### src/rtl/TypesPkg.sv
// Shared type package for the tick generator.
// Defines tick_mode_t, the per-channel operating mode, and the width of the
// configuration channel index.
package TypesPkg;

  localparam int unsigned CFG_CH_W = 4;

  // A stored value of 3 is not listed and is treated as PERIODIC by the channel.
  typedef enum logic [1:0] {
    PERIODIC = 2'd0,
    ONESHOT  = 2'd1,
    STEP     = 2'd2
  } tick_mode_t;

endpackage

### src/rtl/tick_channel.sv
// One independent tick channel: divisor/mode registers, counter, one-shot
// armed flag, square wave and step_req edge history.
// Ports:
//   clk_i, reset_i     clock, synchronous active-high reset
//   cfg_we_i           configuration write aimed at this channel (decoded)
//   cfg_div_i          divisor to load
//   cfg_mode_i         mode to load
//   en_i               run enable
//   step_i             step/arm request level
//   tick_o             registered single-cycle tick pulse
//   sq_o               registered square wave, toggles on every tick
//   armed_o            one-shot armed status
module tick_channel
  import TypesPkg::*;
#(
  parameter int unsigned CNT_W       = 32,
  parameter int unsigned DEFAULT_DIV = 50_000_000
) (
  input  logic             clk_i,
  input  logic             reset_i,
  input  logic             cfg_we_i,
  input  logic [CNT_W-1:0] cfg_div_i,
  input  tick_mode_t       cfg_mode_i,
  input  logic             en_i,
  input  logic             step_i,
  output logic             tick_o,
  output logic             sq_o,
  output logic             armed_o
);

  logic [CNT_W-1:0] div_q, div_d;
  tick_mode_t       mode_q, mode_d;
  logic [CNT_W-1:0] cnt_q, cnt_d;
  logic             armed_q, armed_d;
  logic             sq_q, sq_d;
  logic             tick_q, tick_d;
  logic             step_q, step_d;

  logic [CNT_W-1:0] term_cnt;
  logic             at_term;
  logic             step_edge;

  // Terminal count is E-1 with E = max(div, 1), so div = 0 aliases div = 1.
  always_comb begin
    term_cnt = '0;
    if (div_q != '0) begin
      term_cnt = div_q - CNT_W'(1);
    end
  end

  assign at_term   = (cnt_q == term_cnt);
  assign step_edge = step_i & ~step_q;

  // State register.
  always_ff @(posedge clk_i) begin
    if (reset_i) begin
      div_q   <= CNT_W'(DEFAULT_DIV);
      mode_q  <= PERIODIC;
      cnt_q   <= '0;
      armed_q <= 1'b0;
      sq_q    <= 1'b0;
      tick_q  <= 1'b0;
      step_q  <= 1'b0;
    end else begin
      div_q   <= div_d;
      mode_q  <= mode_d;
      cnt_q   <= cnt_d;
      armed_q <= armed_d;
      sq_q    <= sq_d;
      tick_q  <= tick_d;
      step_q  <= step_d;
    end
  end

  // Next-state logic: config write beats enable, enable beats mode behaviour.
  always_comb begin
    div_d   = div_q;
    mode_d  = mode_q;
    cnt_d   = cnt_q;
    armed_d = armed_q;
    sq_d    = sq_q;
    tick_d  = 1'b0;
    // Edge history follows the input every cycle, whatever else happens.
    step_d  = step_i;

    if (cfg_we_i) begin
      div_d   = cfg_div_i;
      mode_d  = cfg_mode_i;
      cnt_d   = '0;
      armed_d = 1'b0;
    end else if (!en_i) begin
      cnt_d = '0;
    end else begin
      case (mode_q)
        ONESHOT: begin
          if (step_edge) begin
            // Arm, or retrigger if already armed.
            armed_d = 1'b1;
            cnt_d   = '0;
          end else if (armed_q) begin
            if (at_term) begin
              cnt_d   = '0;
              tick_d  = 1'b1;
              armed_d = 1'b0;
            end else begin
              cnt_d = cnt_q + CNT_W'(1);
            end
          end else begin
            cnt_d = '0;
          end
        end
        STEP: begin
          cnt_d  = '0;
          tick_d = step_edge;
        end
        default: begin
          if (at_term) begin
            cnt_d  = '0;
            tick_d = 1'b1;
          end else begin
            cnt_d = cnt_q + CNT_W'(1);
          end
        end
      endcase
    end

    if (tick_d) begin
      sq_d = ~sq_q;
    end
  end

  assign tick_o  = tick_q;
  assign sq_o    = sq_q;
  assign armed_o = armed_q;

endmodule

### src/rtl/tick_gen.sv
// Multi-channel programmable tick generator.
// Decodes configuration writes to a channel and instantiates NUM_CH
// independent tick_channel blocks, assembling their outputs into buses.
// Ports:
//   clk, reset   clock, synchronous active-high reset
//   cfg_we       configuration write strobe
//   cfg_ch       target channel; indices >= NUM_CH are ignored
//   cfg_div      divisor to write
//   cfg_mode     mode to write
//   ch_en        per-channel run enable
//   step_req     per-channel step/arm request (rising-edge sensitive)
//   tick         per-channel tick pulse
//   sq           per-channel square wave
//   armed        per-channel one-shot armed status
module tick_gen
  import TypesPkg::*;
#(
  parameter int unsigned NUM_CH      = 4,
  parameter int unsigned CNT_W       = 32,
  parameter int unsigned DEFAULT_DIV = 50_000_000
) (
  input  logic                clk,
  input  logic                reset,
  input  logic                cfg_we,
  input  logic [CFG_CH_W-1:0] cfg_ch,
  input  logic [CNT_W-1:0]    cfg_div,
  input  tick_mode_t          cfg_mode,
  input  logic [NUM_CH-1:0]   ch_en,
  input  logic [NUM_CH-1:0]   step_req,
  output logic [NUM_CH-1:0]   tick,
  output logic [NUM_CH-1:0]   sq,
  output logic [NUM_CH-1:0]   armed
);

  logic [NUM_CH-1:0] ch_we;

  for (genvar i = 0; i < NUM_CH; i++) begin : g_ch
    // Full-width compare so out-of-range indices never alias a real channel.
    assign ch_we[i] = cfg_we && (cfg_ch == CFG_CH_W'(i));

    tick_channel #(
      .CNT_W      (CNT_W),
      .DEFAULT_DIV(DEFAULT_DIV)
    ) u_ch (
      .clk_i     (clk),
      .reset_i   (reset),
      .cfg_we_i  (ch_we[i]),
      .cfg_div_i (cfg_div),
      .cfg_mode_i(cfg_mode),
      .en_i      (ch_en[i]),
      .step_i    (step_req[i]),
      .tick_o    (tick[i]),
      .sq_o      (sq[i]),
      .armed_o   (armed[i])
    );
  end

endmodule

### config.mk
export PLATFORM = ihp-sg13g2
export DESIGN_NAME = tick_gen
export DESIGN_NICKNAME = d
export VERILOG_FILES = /design/src/rtl/TypesPkg.sv /design/src/rtl/tick_channel.sv /design/src/rtl/tick_gen.sv
export SDC_FILE = /design/constraint.sdc
export NUM_CORES = 1
export LEC_CHECK = 0
export BUFFER_PORTS_ARGS = -buffer_cell sg13g2_buf_2
export CORE_ASPECT_RATIO = 0.9
export CORE_MARGIN = 18
export CORE_UTILIZATION = 30
export DETAILED_ROUTE_END_ITERATION = 8
export PLACE_DENSITY = 0.46
export SKIP_LAST_GASP = 1
export SYNTH_ARGS = -nofsm -noshare
export SYNTH_HDL_FRONTEND = slang
export SYNTH_SLANG_ARGS = --single-unit
### constraint.sdc
create_clock -name clk -period 2.15 [get_ports clk]
set_input_delay 0.1075 -clock clk [delete_from_list [all_inputs] [get_ports clk]]
set_output_delay 0.1075 -clock clk [all_outputs]
set_load 0.03 [all_outputs]
==> impl_summary.log, run 1 <==
[metrics] status: complete, but fails checks
[metrics] failing checks: setup timing
[metrics] clock buffer depth: 3
[metrics] layout cell share with drive strength beyond 1: 0.130
[metrics] static leakage power: 5150 nW
[metrics] post-route ant nets: 0
[metrics] r2r startpoint: g_ch[1].u_ch.div_q[0]
[metrics] final instance count without filler cells: 3141
[metrics] number of unique standard cell types used by synthesis: 36
[metrics] Gate power share: 0.050
[metrics] fin worst setup slack: -0.285 ns
[metrics] Detail Placement HPWL: 73.6 mm
[metrics] Peak Freq: 0.411 GHz
[metrics] Max Clock Skew: 0.00695 ns
[metrics] worst reg-to-reg path cell count: 16
[metrics] Global Route Usage Sum: 0.0780
[metrics] final cycle utilization of the critical path: 1.13
[metrics] worst max-slew margin expressed relative to the limit: 0.844
[metrics] Final min period: ~2.4 ns
[metrics] CTS H-tree depth: 3
[metrics] IO Pins: 61
[metrics] part of the total power dissipated in the clock network: 0.396
[metrics] Max Fanout on Critical Path: 4
[metrics] clock tree from TritonCTS: built
[metrics] post-place setup slack: -0.393 ns
[metrics] number of storage elements in the synthesis netlist: 280
[metrics] Floorplan Core Area: 123000 um2
[metrics] # Max-Cap Violations: 0
[metrics] global-route wire length before repair: 136 mm
[metrics] Critical Path Source: g_ch[1].u_ch.div_q[0]
[metrics] pin slew with the least headroom to its limit: 0.391 ns
[metrics] # Taps: 0
[metrics] floorplan row count: 88
[metrics] sink count of the clock tree: 280
[metrics] maximum VDD drop: around 18000 uV
[metrics] initial antenna violation count: 0
[metrics] capture point of the critical path: g_ch[1].u_ch.cnt_q[31]
[metrics] area of the die: ~150000 um2
[metrics] buffers added on ports: 60
[metrics] sequential element share of the synthesized area: 0.368
[metrics] Root Driver: buf_16
[metrics] switching share of power: 0.166
[metrics] Critical Setup Path Class: flop to flop
[metrics] clock latency reported for the late side of the worst-skew pair: between 0.2 and 0.3 ns
[metrics] switching power total: 2.10 mW
[metrics] starting density of the core: 0.302
[metrics] count of endpoints failing hold in the final timing report: 0
[metrics] part of the total power dissipated in sequential elements: 0.555
[metrics] net count reported at finish: 3187
[metrics] category of the worst setup path capture point: flop
[metrics] Cell Int Power: roughly 11 mW
[metrics] most common cell after layout, fill and taps aside: buf_1
[metrics] Diodes inserted: 0
[metrics] commonest cells after routing, fill and taps aside: buf_1, nand2_1, tiehi
[metrics] remaining design rule violation count: 0
[metrics] total number of yosys warnings: 1
[metrics] sum of overflow across all layers after global routing: 0
[metrics] required time worst endpoint: around 2.3 ns
[metrics] Cell Area, Synth: 37300 um2
[metrics] synthesis-to-finish area growth: 17.5%
[metrics] capture instance of the worst register-to-register path: g_ch[1].u_ch.cnt_q[31]
[metrics] first-pass iteration count of the detailed router: 5
[metrics] Finish-stage setup viols: 105
[metrics] Final Wtd Congestion: 0.504
[metrics] Die Width: just over 400 um
[metrics] final-layout worst hold slack: around 0.076 ns
[metrics] power consumption: 12.6 mW
[metrics] vias in the first global route: 18.9k
[metrics] Reg2Reg Setup Slack: -0.28 ns
[metrics] wire length reported by the detailed router: 91.2 mm
[metrics] Via Count: 18.3k
[metrics] post-route design area: about 44000 um2
[metrics] category of the worst setup path launch point: flop
[metrics] die span in y: about 370 um
[metrics] Power Dens Cells: around 290 nW/um2
[metrics] routed len/inst: 29.0 um
[metrics] via-per-instance ratio: 5.84
[metrics] RSZ-0062 raised after global routing: true
[metrics] final max-slew violation count: 0
[metrics] clock transition at the registers of the reported paths: ~0.03 ns
[metrics] class of the most critical hold timing path: primary input to flop
[metrics] Syn Inst Count: 2612
[metrics] final core occ: 0.355
[metrics] maximum number of pins on one net before global-route repair: 9
[metrics] Placed Area: 39900 um2
[metrics] pins over their fanout limit: 0
[metrics] synthesized area per cell: 14.3 um2
[metrics] setup TNS after final layout: -17.48 ns
[metrics] Num CTS Buffers: 44
[metrics] DR iter-0 viols: 1018
[metrics] data arrival time of the critical path: ~2.6 ns
[metrics] total placed cells including tap cells: between 3k and 4k
[cells by family after synthesis]
kind of cell              count (synthesis)  share of synthesized area
muxes                                    75                     0.0365
DFF                                     280                      0.368
and+or+nand+nor                        1174                      0.293
AOI/OAI and AO/OA                       365                     0.0975
buffers and inverters                   494                      0.118
xor gates and xnor gates                223                     0.0868
other                                     1                   0.000195
[synthesized netlist by cell type]
cell      number  share of area
nor2_1       213          0.041
xor2_1        83          0.032
xnor2_1      140          0.054
dfrbpq_1     280           0.37
nor3_2        13         0.0057
nor4_2        22          0.013
buf_8         19          0.012
o21ai_1      102          0.025
or4_1         21         0.0082
or3_1         26         0.0089
buf_2         80          0.019
nor2b_1       41          0.010
nand2_1      293          0.057
a21oi_1      174          0.042
buf_16         7         0.0085
mux2_1        75          0.036
inv_1         98          0.014
buf_1        252          0.049
a221oi_1      35          0.014
a22oi_1       32         0.0093
nor3_1        79          0.019
or4_2          1        0.00044
nand2_2        2        0.00058
nor4_1        53          0.015
and3_1        17         0.0058
or2_1         75          0.018
tiehi          1        0.00019
and4_1        36          0.014
buf_4         38          0.015
nand3_1       80          0.019
a21o_1        22         0.0075
nand4_1       64          0.019
nand3b_1      18         0.0061
nand2b_1      38         0.0092
and2_1        42          0.010
nor2_2        40          0.012
[worst min path at each step]
| stage | from | to | slack, ns | cells past startpoint |
|---|---|---|---|---|
| 5_1_grt | ch_en[3] | g_ch[3].u_ch.tick_o | 0.03 | 3 |
| 4_1_cts | ch_en[3] | g_ch[3].u_ch.tick_o | 0.008 | 3 |
| 2_1_floorplan | step_req[0] | g_ch[0].u_ch.step_q | 0.20 | 1 |
| 3_5_place_dp | step_req[3] | g_ch[3].u_ch.step_q | 0.27 | 2 |
| 3_3_place_gp | step_req[3] | g_ch[3].u_ch.step_q | 0.27 | 2 |
| 6_report | cfg_div[31] | g_ch[3].u_ch.div_q[31] | 0.08 | 3 |
[registers in the layout, summed over array words and instances, names as in the netlist]
name,flops
g_ch.u_ch.armed_o,4
g_ch.u_ch.cnt_q,128
g_ch.u_ch.div_q,128
g_ch.u_ch.mode_q,8
g_ch.u_ch.sq_o,4
g_ch.u_ch.step_q,4
g_ch.u_ch.tick_o,4
[what timing repair did]
action	in CTS	in global routing
endpoints found under the setup margin	134	140
pin swaps	94	77
endpoints found under the hold margin	5	0
setup buffers	33	25
resized for setup	110	65
hold buffers	5	0
[critical path, cell delays in order, from the launching register on]
cell and delay, ns:
dfrbpq_1 0.17, or4_1 0.25, buf_1 0.09, or4_1 0.18, buf_1 0.09, nor4_1 0.14
buf_2 0.16, buf_8 0.09, and4_1 0.14, a221oi_1 0.11, a21o_1 0.14, nor4_1 0.12
nand4_1 0.19, nand4_1 0.15, buf_4 0.14, buf_4 0.10, nor2_1 0.04
[per-layer routing]
| metal | wire (um) | GRT usage | share of wire | vias up |
|---|---|---|---|---|
| Metal3 | 44700 | 0.141 | 0.49 | 356 |
| Metal2 | 44400 | 0.173 | 0.49 | 8320 |
| Metal4 | 2060 | 0.000221 | 0.023 | 13 |
| Metal5 | 85 | 0 | 0.00093 | - |
| Metal1 | - | - | - | 9659 |
[power groups by stage]
stage | sequential [mW] | clock (mW) | combinational, mW
final | 7.01 | 5.00 | 0.627
after global routing | 7.01 | 5.30 | 0.699
after CTS | 7.01 | 5.08 | 0.609
after detailed placement | 7.06 | 0 | 0.554
after global placement | 7.06 | 0 | 0.550
after floorplan | 7.05 | 0 | 0.367
[cell type report]
class / instances / area, um2
tie cells: 280 / 2030
fillers: 8111 / 79600
multi-input cells: 1837 / 19800
repair buffers: 597 / 5540
inverters: 98 / 533
flip-flops and latches: 280 / 13700
clock buffers: 49 / 2220
Power figures use the tool's default switching activity.
==> run 2: changes to the inputs <==
Settings changed: CORE_MARGIN 18 to not set, CORE_UTILIZATION 30 to 39, PLACE_DENSITY 0.46 to 0.57, REMOVE_ABC_BUFFERS set to 1.
==> run 2 against run 1 <==
- the run still ends with setup timing unresolved
- combinational power fell by 5.1%
- setup slack improved by 0.17 ns
- sequential cell count did not move
- fmax rose by 7.4%
- cell count rose by 0.51%
- register-to-register slack improved by 0.17 ns
- total power fell by 0.48%
- worst hold slack got worse by 0.018 ns
- global-route usage rose by 1.4 points
- sequential share of layout area rose by 0.37 points
- non-clock buffer count rose by 16
- clock power barely moved
- critical path type unchanged
==> impl_summary.log, run 2 (synthesized netlist as in run 1, its figures left out) <==
[metrics] Finish-stage setup viols: 118 (was 105)
[metrics] Max Clock Skew: 0.00760 ns (was 0.00695 ns)
[metrics] # Max-Cap Violations: 0 (unchanged)
[metrics] area of the die: 119000 um2 (was 151000 um2)
[metrics] synthesis-to-finish area growth: 16.0% (was 17.5%)
[metrics] vias in the first global route: 18.8k (was 18.9k)
[metrics] Final Wtd Congestion: 0.515 (was 0.504)
[metrics] setup TNS after final layout: -5.01 ns (was -17.48 ns)
[metrics] via-per-instance ratio: 5.92 (was 5.84)
[metrics] routed len/inst: 26.7 um (was 29.0 um)
[metrics] wire length reported by the detailed router: 84.3 mm (was 91.2 mm)
[metrics] static leakage power: 3400 nW (was 5150 nW)
[metrics] layout cell share with drive strength beyond 1: 0.103 (was 0.130)
[metrics] Final min period: 2.27 ns (was 2.43 ns)
[metrics] clock latency reported for the late side of the worst-skew pair: 0.28 ns (about the same)
[metrics] commonest cells after routing, fill and taps aside: buf_1, nand2_1, tiehi (unchanged)
[metrics] clock buffer depth: 3 (unchanged)
[metrics] initial antenna violation count: 0 (unchanged)
[metrics] r2r startpoint: g_ch[2].u_ch.div_q[9] (was g_ch[1].u_ch.div_q[0])
[metrics] class of the most critical hold timing path: primary input to flop (unchanged)
[metrics] Peak Freq: 0.441 GHz (was 0.411 GHz)
[metrics] Max Fanout on Critical Path: 3 (was 4)
[metrics] Via Count: 18.7k (was 18.3k)
[metrics] starting density of the core: 0.394 (was 0.302)
[metrics] Die Width: 361 um (was 408 um)
[metrics] maximum VDD drop: 10000 uV (was 17900 uV)
[metrics] global-route wire length before repair: 129 mm (was 136 mm)
[metrics] IO Pins: 61 (unchanged)
[metrics] count of endpoints failing hold in the final timing report: 0 (unchanged)
[metrics] CTS H-tree depth: 3 (unchanged)
[metrics] buffers added on ports: 60 (unchanged)
[metrics] sum of overflow across all layers after global routing: 0 (unchanged)
[metrics] pin slew with the least headroom to its limit: 0.366 ns (was 0.391 ns)
[metrics] DR iter-0 viols: 1208 (was 1018)
[metrics] Detail Placement HPWL: 67.5 mm (was 73.6 mm)
[metrics] Floorplan Core Area: 94700 um2 (was 123000 um2)
[metrics] data arrival time of the critical path: 2.43 ns (was 2.60 ns)
[metrics] fill count: 5829 (was 8111)
[metrics] failing checks: setup timing (unchanged)
[metrics] endpoint with the worst hold slack: g_ch[3].u_ch.tick_o (was g_ch[3].u_ch.div_q[31])
[metrics] capture instance of the worst register-to-register path: g_ch[2].u_ch.sq_o (was g_ch[1].u_ch.cnt_q[31])
[metrics] pins over their fanout limit: 0 (unchanged)
[metrics] RSZ-0062 raised after global routing: true (unchanged)
[metrics] floorplan row count: 77 (was 88)
[metrics] remaining design rule violation count: 0 (unchanged)
[metrics] Critical Setup Path Class: flop to flop (unchanged)
[metrics] worst hold path depth: 3 (unchanged)
[metrics] clock tree from TritonCTS: built (unchanged)
[metrics] category of the worst setup path launch point: flop (unchanged)
[metrics] Num CTS Buffers: 44 (unchanged)
[metrics] post-route ant nets: 0 (unchanged)
[metrics] Root Driver: buf_16 (unchanged)
[metrics] origin of the worst min-delay path: ch_en[3] (was cfg_div[31])
[metrics] Diodes inserted: 0 (unchanged)
[metrics] worst max-slew margin expressed relative to the limit: 0.854 (was 0.844)
[metrics] post-place setup slack: -0.174 ns (was -0.393 ns)
[metrics] Largest regs: g_ch.u_ch.cnt_q: 128 flops, g_ch.u_ch.div_q: 128 flops, g_ch.u_ch.mode_q: 8 flops (unchanged)
[metrics] most common cell after layout, fill and taps aside: buf_1 (unchanged)
[metrics] final max-slew violation count: 0 (unchanged)
[metrics] clock transition at the registers of the reported paths: 0.02 ns (was 0.03 ns)
[metrics] die span in y: 328 um (was 371 um)
[metrics] net count reported at finish: 3203 (was 3187)
[metrics] status: complete, but fails checks (unchanged)
[metrics] worst reg-to-reg path cell count: 14 (was 16)
[metrics] # Taps: 0 (unchanged)
[metrics] Global Route Usage Sum: 0.0923 (was 0.0780)
[metrics] first-pass iteration count of the detailed router: 5 (unchanged)
[metrics] final cycle utilization of the critical path: 1.05 (was 1.13)
[metrics] Reg2Reg Setup Slack: -0.12 ns (was -0.28 ns)
[metrics] required time worst endpoint: 2.31 ns (about the same)
[metrics] power consumption: 12.6 mW (about the same)
[metrics] Power Dens Cells: 291 nW/um2 (was 289 nW/um2)
[metrics] category of the worst setup path capture point: flop (unchanged)
[metrics] fin worst setup slack: -0.117 ns (was -0.285 ns)
[metrics] maximum number of pins on one net before global-route repair: 9 (unchanged)
[metrics] sink count of the clock tree: 280 (unchanged)
-- run 2: cell count changes in the layout (fill, tap and decap cells not counted), moves of 3 or more --
cell,delta
a21oi_1,+3
and4_1,+3
buf_1,+11
nor4_2,-6
nor2_2,-70
nor4_1,+6
buf_16,-9
and4_2,-3
dfrbpq_1,+4
buf_2,+13
nor2_1,+70
a21oi_2,-3
dfrbpq_2,-4
-- run 2: layer usage --
layer,GRT usage,share of wire,routed length (um)
Metal2,0.224,0.51,43200
Metal3,0.151,0.45,37800
Metal4,0.00183,0.039,3330
Metal5,0,0.00014,12
-- run 2: what timing repair did --
| item | CTS | global route |
|---|---|---|
| pin swaps | 73 | 14 |
| hold endpoints to repair | 5 | 0 |
| setup buffers | 37 | 13 |
| hold buffers | 5 | 0 |
| resized for setup | 64 | 6 |
| endpoints found under the setup margin | 138 | 140 |
-- run 2: worst max-delay path by stage --
stage,start,end,slack [ns]
final,g_ch[2].u_ch.div_q[9],g_ch[2].u_ch.sq_o,-0.12
after global routing,g_ch[2].u_ch.div_q[9],g_ch[2].u_ch.cnt_q[29],-0.24
after CTS,g_ch[2].u_ch.div_q[7],g_ch[2].u_ch.sq_o,-0.07
after detailed placement,g_ch[1].u_ch.div_q[0],g_ch[1].u_ch.cnt_q[6],-0.17
after global placement,g_ch[1].u_ch.div_q[0],g_ch[1].u_ch.cnt_q[7],-0.14
after floorplan,g_ch[1].u_ch.div_q[16],g_ch[1].u_ch.cnt_q[26],-1.53
-- run 2: final cells by class --
type | instances | area (um2) | area share
Sequential cell | 280 | 13700 | 0.317
Tie cell | 280 | 2030 | 0.0470
Timing Repair Buffer | 613 | 5360 | 0.124
Multi-Input combinational cell | 1837 | 19400 | 0.448
Clock buffer | 49 | 2220 | 0.0514
Inverter | 98 | 533 | 0.0123
-- run 2: metrics by stage --
stage               cell area (um2)  instances  utilization  hold slack (ns)
CTS                           43100       3148        0.455          0.00861
global route                  43300       3157        0.457           0.0179
global placement              40100       3058        0.423            0.273
detailed placement            40100       3058        0.423            0.275
finish                        43300       3157        0.457           0.0575
floorplan                     35500       2495            -            0.160
-- run 2: power by group --
group / internal (mW) / total (mW) / switching [mW]
logic: 0.222 / 0.595 / 0.373
registers: 6.99 / 7.01 / 0.0179
clock network: 3.31 / 4.98 / 1.66
total: 10.5 / 12.6 / 2.05
-- run 2: critical path, stage by stage, from the launching register on --
cell and delay [ns]:
dfrbpq_1 0.17, or4_1 0.26, or4_1 0.26, buf_2 0.13
buf_4 0.09, nor3_2 0.08, mux2_1 0.20, xor2_1 0.10
nor3_1 0.11, nand4_1 0.16, buf_2 0.14, buf_2 0.09
nor4_2 0.14, nor3_2 0.08, mux2_1 0.14
==> run 3: changes to the inputs <==
Settings changed: CELL_PAD_IN_SITES_DETAIL_PLACEMENT set to 2, CELL_PAD_IN_SITES_GLOBAL_PLACEMENT set to 2, CORE_MARGIN set to 17, CORE_UTILIZATION 39 to 38, PLACE_DENSITY 0.57 to 0.79.
==> run 3 against run 2 <==
- the run still ends with setup timing unresolved
- die area grew 1.8%
- clock skew shrank 0.0040 ns
- largest cell class unchanged
- register-to-register slack got worse by 0.17 ns
- highest routed layer unchanged
- sequential share of layout area is 0.38 points lower
- global-route usage grew 1.6 points
- sequential cell count did not move
- setup slack lost 0.17 ns
- worst hold slack improved by 0.019 ns
- combinational power is 9.9% higher
- total power up 0.97%
- wire length increased by 23%
- first-iteration DRC count down 8.2%
==> impl_summary.log, run 3 (synthesized netlist as in run 1, its figures left out) <==
[metrics] floorplan row count: 78 (was 77)
[metrics] GR Metal2 Demand/Resource: 0.279 (was 0.224)
[metrics] Critical Setup Path Class: flop to flop (unchanged)
[metrics] die span in y: 331 um (was 328 um)
[metrics] final-layout worst hold slack: 0.0761 ns (was 0.0575 ns)
[metrics] area of the die: 121000 um2 (was 119000 um2)
[metrics] starting density of the core: 0.384 (was 0.394)
[metrics] commonest cells after routing, fill and taps aside: buf_1, nand2_1, tiehi (unchanged)
[metrics] static leakage power: 3490 nW (was 3400 nW)
[metrics] Placed Area: 39700 um2 (was 40100 um2)
[metrics] Global Route Usage Sum: 0.109 (was 0.0923)
[metrics] Num CTS Buffers: 44 (unchanged)
[metrics] data arrival time of the critical path: 2.60 ns (was 2.43 ns)
[metrics] failing checks: setup timing (unchanged)
[metrics] class of the most critical hold timing path: primary input to flop (unchanged)
[metrics] # Taps: 0 (unchanged)
[metrics] switching share of power: 0.170 (was 0.163)
[metrics] setup TNS after final layout: -21.01 ns (was -5.01 ns)
[metrics] net count reported at finish: 3177 (was 3203)
[metrics] Peak Freq: 0.411 GHz (was 0.441 GHz)
[metrics] Diodes inserted: 0 (unchanged)
[metrics] Die Width: 364 um (was 361 um)
[metrics] Slowest-stage cell, CP: or4_1 (unchanged)
[metrics] # Max-Cap Violations: 0 (unchanged)
[metrics] buffers added on ports: 60 (unchanged)
[metrics] via-per-instance ratio: 6.13 (was 5.92)
[metrics] fin worst setup slack: -0.282 ns (was -0.117 ns)
[metrics] GRT busiest layer: Metal2 (unchanged)
[metrics] sum of overflow across all layers after global routing: 0 (unchanged)
[metrics] final max-slew violation count: 0 (unchanged)
[metrics] final cycle utilization of the critical path: 1.13 (was 1.05)
[metrics] global routing Metal4 resource utilization: 0.00445 (was 0.00183)
[metrics] Largest regs: g_ch.u_ch.cnt_q: 128 flops, g_ch.u_ch.div_q: 128 flops, g_ch.u_ch.mode_q: 8 flops (unchanged)
[metrics] CTS H-tree depth: 3 (unchanged)
[metrics] total placed cells including tap cells: 3012 (was 3058)
[metrics] Final min period: 2.43 ns (was 2.27 ns)
[metrics] maximum number of pins on one net before global-route repair: 9 (unchanged)
[metrics] wire length reported by the detailed router: 104 mm (was 84.3 mm)
[metrics] DR iter-0 viols: 1109 (was 1208)
[metrics] Power Dens Cells: 290 nW/um2 (was 291 nW/um2)
[metrics] clock latency reported for the late side of the worst-skew pair: 0.28 ns (about the same)
[metrics] Via Count: 19.2k (was 18.7k)
[metrics] switching power total: 2.16 mW (was 2.05 mW)
[metrics] Root Driver: buf_16 (unchanged)
[metrics] part of the total power dissipated in the clock network: 0.397 (was 0.396)
[metrics] clock transition at the registers of the reported paths: 0.02 ns (about the same)
[metrics] Max Fanout on Critical Path: 4 (was 3)
[metrics] most common cell after layout, fill and taps aside: buf_1 (unchanged)
[metrics] initial antenna violation count: 0 (unchanged)
[metrics] Floorplan Core Area: 97200 um2 (was 94700 um2)
[metrics] vias in the first global route: 20.4k (was 18.8k)
[metrics] maximum VDD drop: 7860 uV (was 10000 uV)
[metrics] grt Metal3 use: 0.163 (was 0.151)
[metrics] global-route wire length before repair: 155 mm (was 129 mm)
[metrics] first-pass iteration count of the detailed router: 6 (was 5)
[metrics] clock buffer depth: 3 (unchanged)
[metrics] Cell Int Power: 10.5 mW (about the same)
[metrics] post-route ant nets: 0 (unchanged)
[metrics] CP most frequent cell: buf_2 (unchanged)
[metrics] Critical Path, Cell by Cell: or4_1 -> or4_1 -> buf_2 -> nor4_2 -> buf_4 -> buf_8 -> a21oi_2 -> a221oi_1 -> nand4_1 -> buf_2 -> buf_2 -> nand2_2 -> nand4_1 -> o21ai_1 -> mux2_1 (was or4_1 -> or4_1 -> buf_2 -> buf_4 -> nor3_2 -> mux2_1 -> xor2_1 -> nor3_1 -> nand4_1 -> buf_2 -> buf_2 -> nor4_2 -> nor3_2 -> mux2_1)
[metrics] layout cell share with drive strength beyond 1: 0.139 (was 0.103)
[metrics] RSZ-0062 raised after global routing: true (unchanged)
[metrics] Gate power share: 0.052 (was 0.047)
[metrics] final instance count without filler cells: 3131 (was 3157)
[metrics] remaining design rule violation count: 0 (unchanged)
[metrics] status: complete, but fails checks (unchanged)
[metrics] sink count of the clock tree: 280 (unchanged)
[metrics] Detail Placement HPWL: 79.5 mm (was 67.5 mm)
[metrics] synthesis-to-finish area growth: 17.5% (was 16.0%)
[metrics] worst max-slew margin expressed relative to the limit: 0.840 (was 0.854)
[metrics] Finish-stage setup viols: 137 (was 118)
[metrics] Final Wtd Congestion: 0.503 (was 0.515)
[metrics] count of endpoints failing hold in the final timing report: 0 (unchanged)
[metrics] part of the total power dissipated in sequential elements: 0.552 (was 0.557)
[metrics] category of the worst setup path capture point: flop (unchanged)
[metrics] delay of the slowest cell on the worst path: 0.25 ns (was 0.26 ns)
[metrics] required time worst endpoint: 2.31 ns (about the same)
[metrics] Max Clock Skew: 0.00362 ns (was 0.00760 ns)
[metrics] IO Pins: 61 (unchanged)
[metrics] clock tree from TritonCTS: built (unchanged)
[metrics] pin slew with the least headroom to its limit: 0.401 ns (was 0.366 ns)
[metrics] category of the worst setup path launch point: flop (unchanged)
[metrics] routed len/inst: 33.1 um (was 26.7 um)
[metrics] pins over their fanout limit: 0 (unchanged)
[metrics] post-route design area: 43800 um2 (was 43300 um2)
[run 3: cell count changes in the layout (fill, tap and decap cells not counted), moves of 6 or more]
cell      delta
nor4_2       +9
buf_1       -29
nor4_1       -9
dfrbpq_2     +6
buf_2       -11
buf_8        +6
nor2_1      -71
nor2_2      +71
dfrbpq_1     -6
[run 3: worst paths after layout]
kind	slack, ns	depth (start not counted)	from	to
setup / recovery	-0.28	15	g_ch[1].u_ch.div_q[0]	g_ch[1].u_ch.sq_o
setup reg to reg	-0.28	15	g_ch[1].u_ch.div_q[0]	g_ch[1].u_ch.sq_o
hold reg to reg	0.32	2	g_ch[1].u_ch.mode_q[0]	g_ch[1].u_ch.mode_q[0]
hold / removal	0.08	2	reset	g_ch[1].u_ch.div_q[6]
[run 3: final cells by class]
| class | count | area, um2 |
|---|---|---|
| Sequential cell | 280 | 13700 |
| Clock buffer | 49 | 2220 |
| Inverter | 98 | 533 |
| Fill cell | 6470 | 53400 |
| Tie cell | 280 | 2030 |
| Multi-Input combinational cell | 1837 | 19800 |
| Timing Repair Buffer | 587 | 5460 |
[run 3: power by group through the flow]
stage,Sequential (mW),Combinational [mW],Clock [mW]
2_1_floorplan,7.07,0.236,0
3_3_place_gp,7.06,0.533,0
3_5_place_dp,7.06,0.550,0
4_1_cts,7.01,0.611,5.07
5_1_grt,7.01,0.717,5.27
6_report,7.01,0.654,5.04
[run 3: what timing repair did]
action                                  4_1_cts  5_1_grt
setup buffers                                43       28
endpoints found under the setup margin      140      140
hold buffers                                  5        0
pin swaps                                   123       61
resized for setup                           151       76
gates cloned                                  0        0
hold endpoints to repair                      5        0
[run 3: layer usage]
| metal | routed length, um | up-vias |
|---|---|---|
| Metal1 | - | 9645 |
| Metal2 | 58100 | 9149 |
| Metal3 | 41900 | 399 |
| Metal4 | 3430 | 4 |
| Metal5 | 78 | - |
[run 3: through the flow]
| stage | utilization | setup WS (ns) | total power, mW |
|---|---|---|---|
| floorplan | - | -1.53 | 7.31 |
| global placement | 0.408 | -0.200 | 7.59 |
| detailed placement | 0.408 | -0.253 | 7.61 |
| CTS | 0.445 | -0.133 | 12.7 |
| global route | 0.451 | -0.386 | 13.0 |
| finish | 0.451 | -0.282 | 12.7 |
[run 3: worst max-delay path, delay by kind of cell (launching register included)]
kind	cells	cell delay, ns
AO/OA/AOI/OAI	3	0.43
buffers and inverters	5	0.54
multiplexers	1	0.18
AND/OR/NAND/NOR	6	0.99
flip-flops	1	0.17
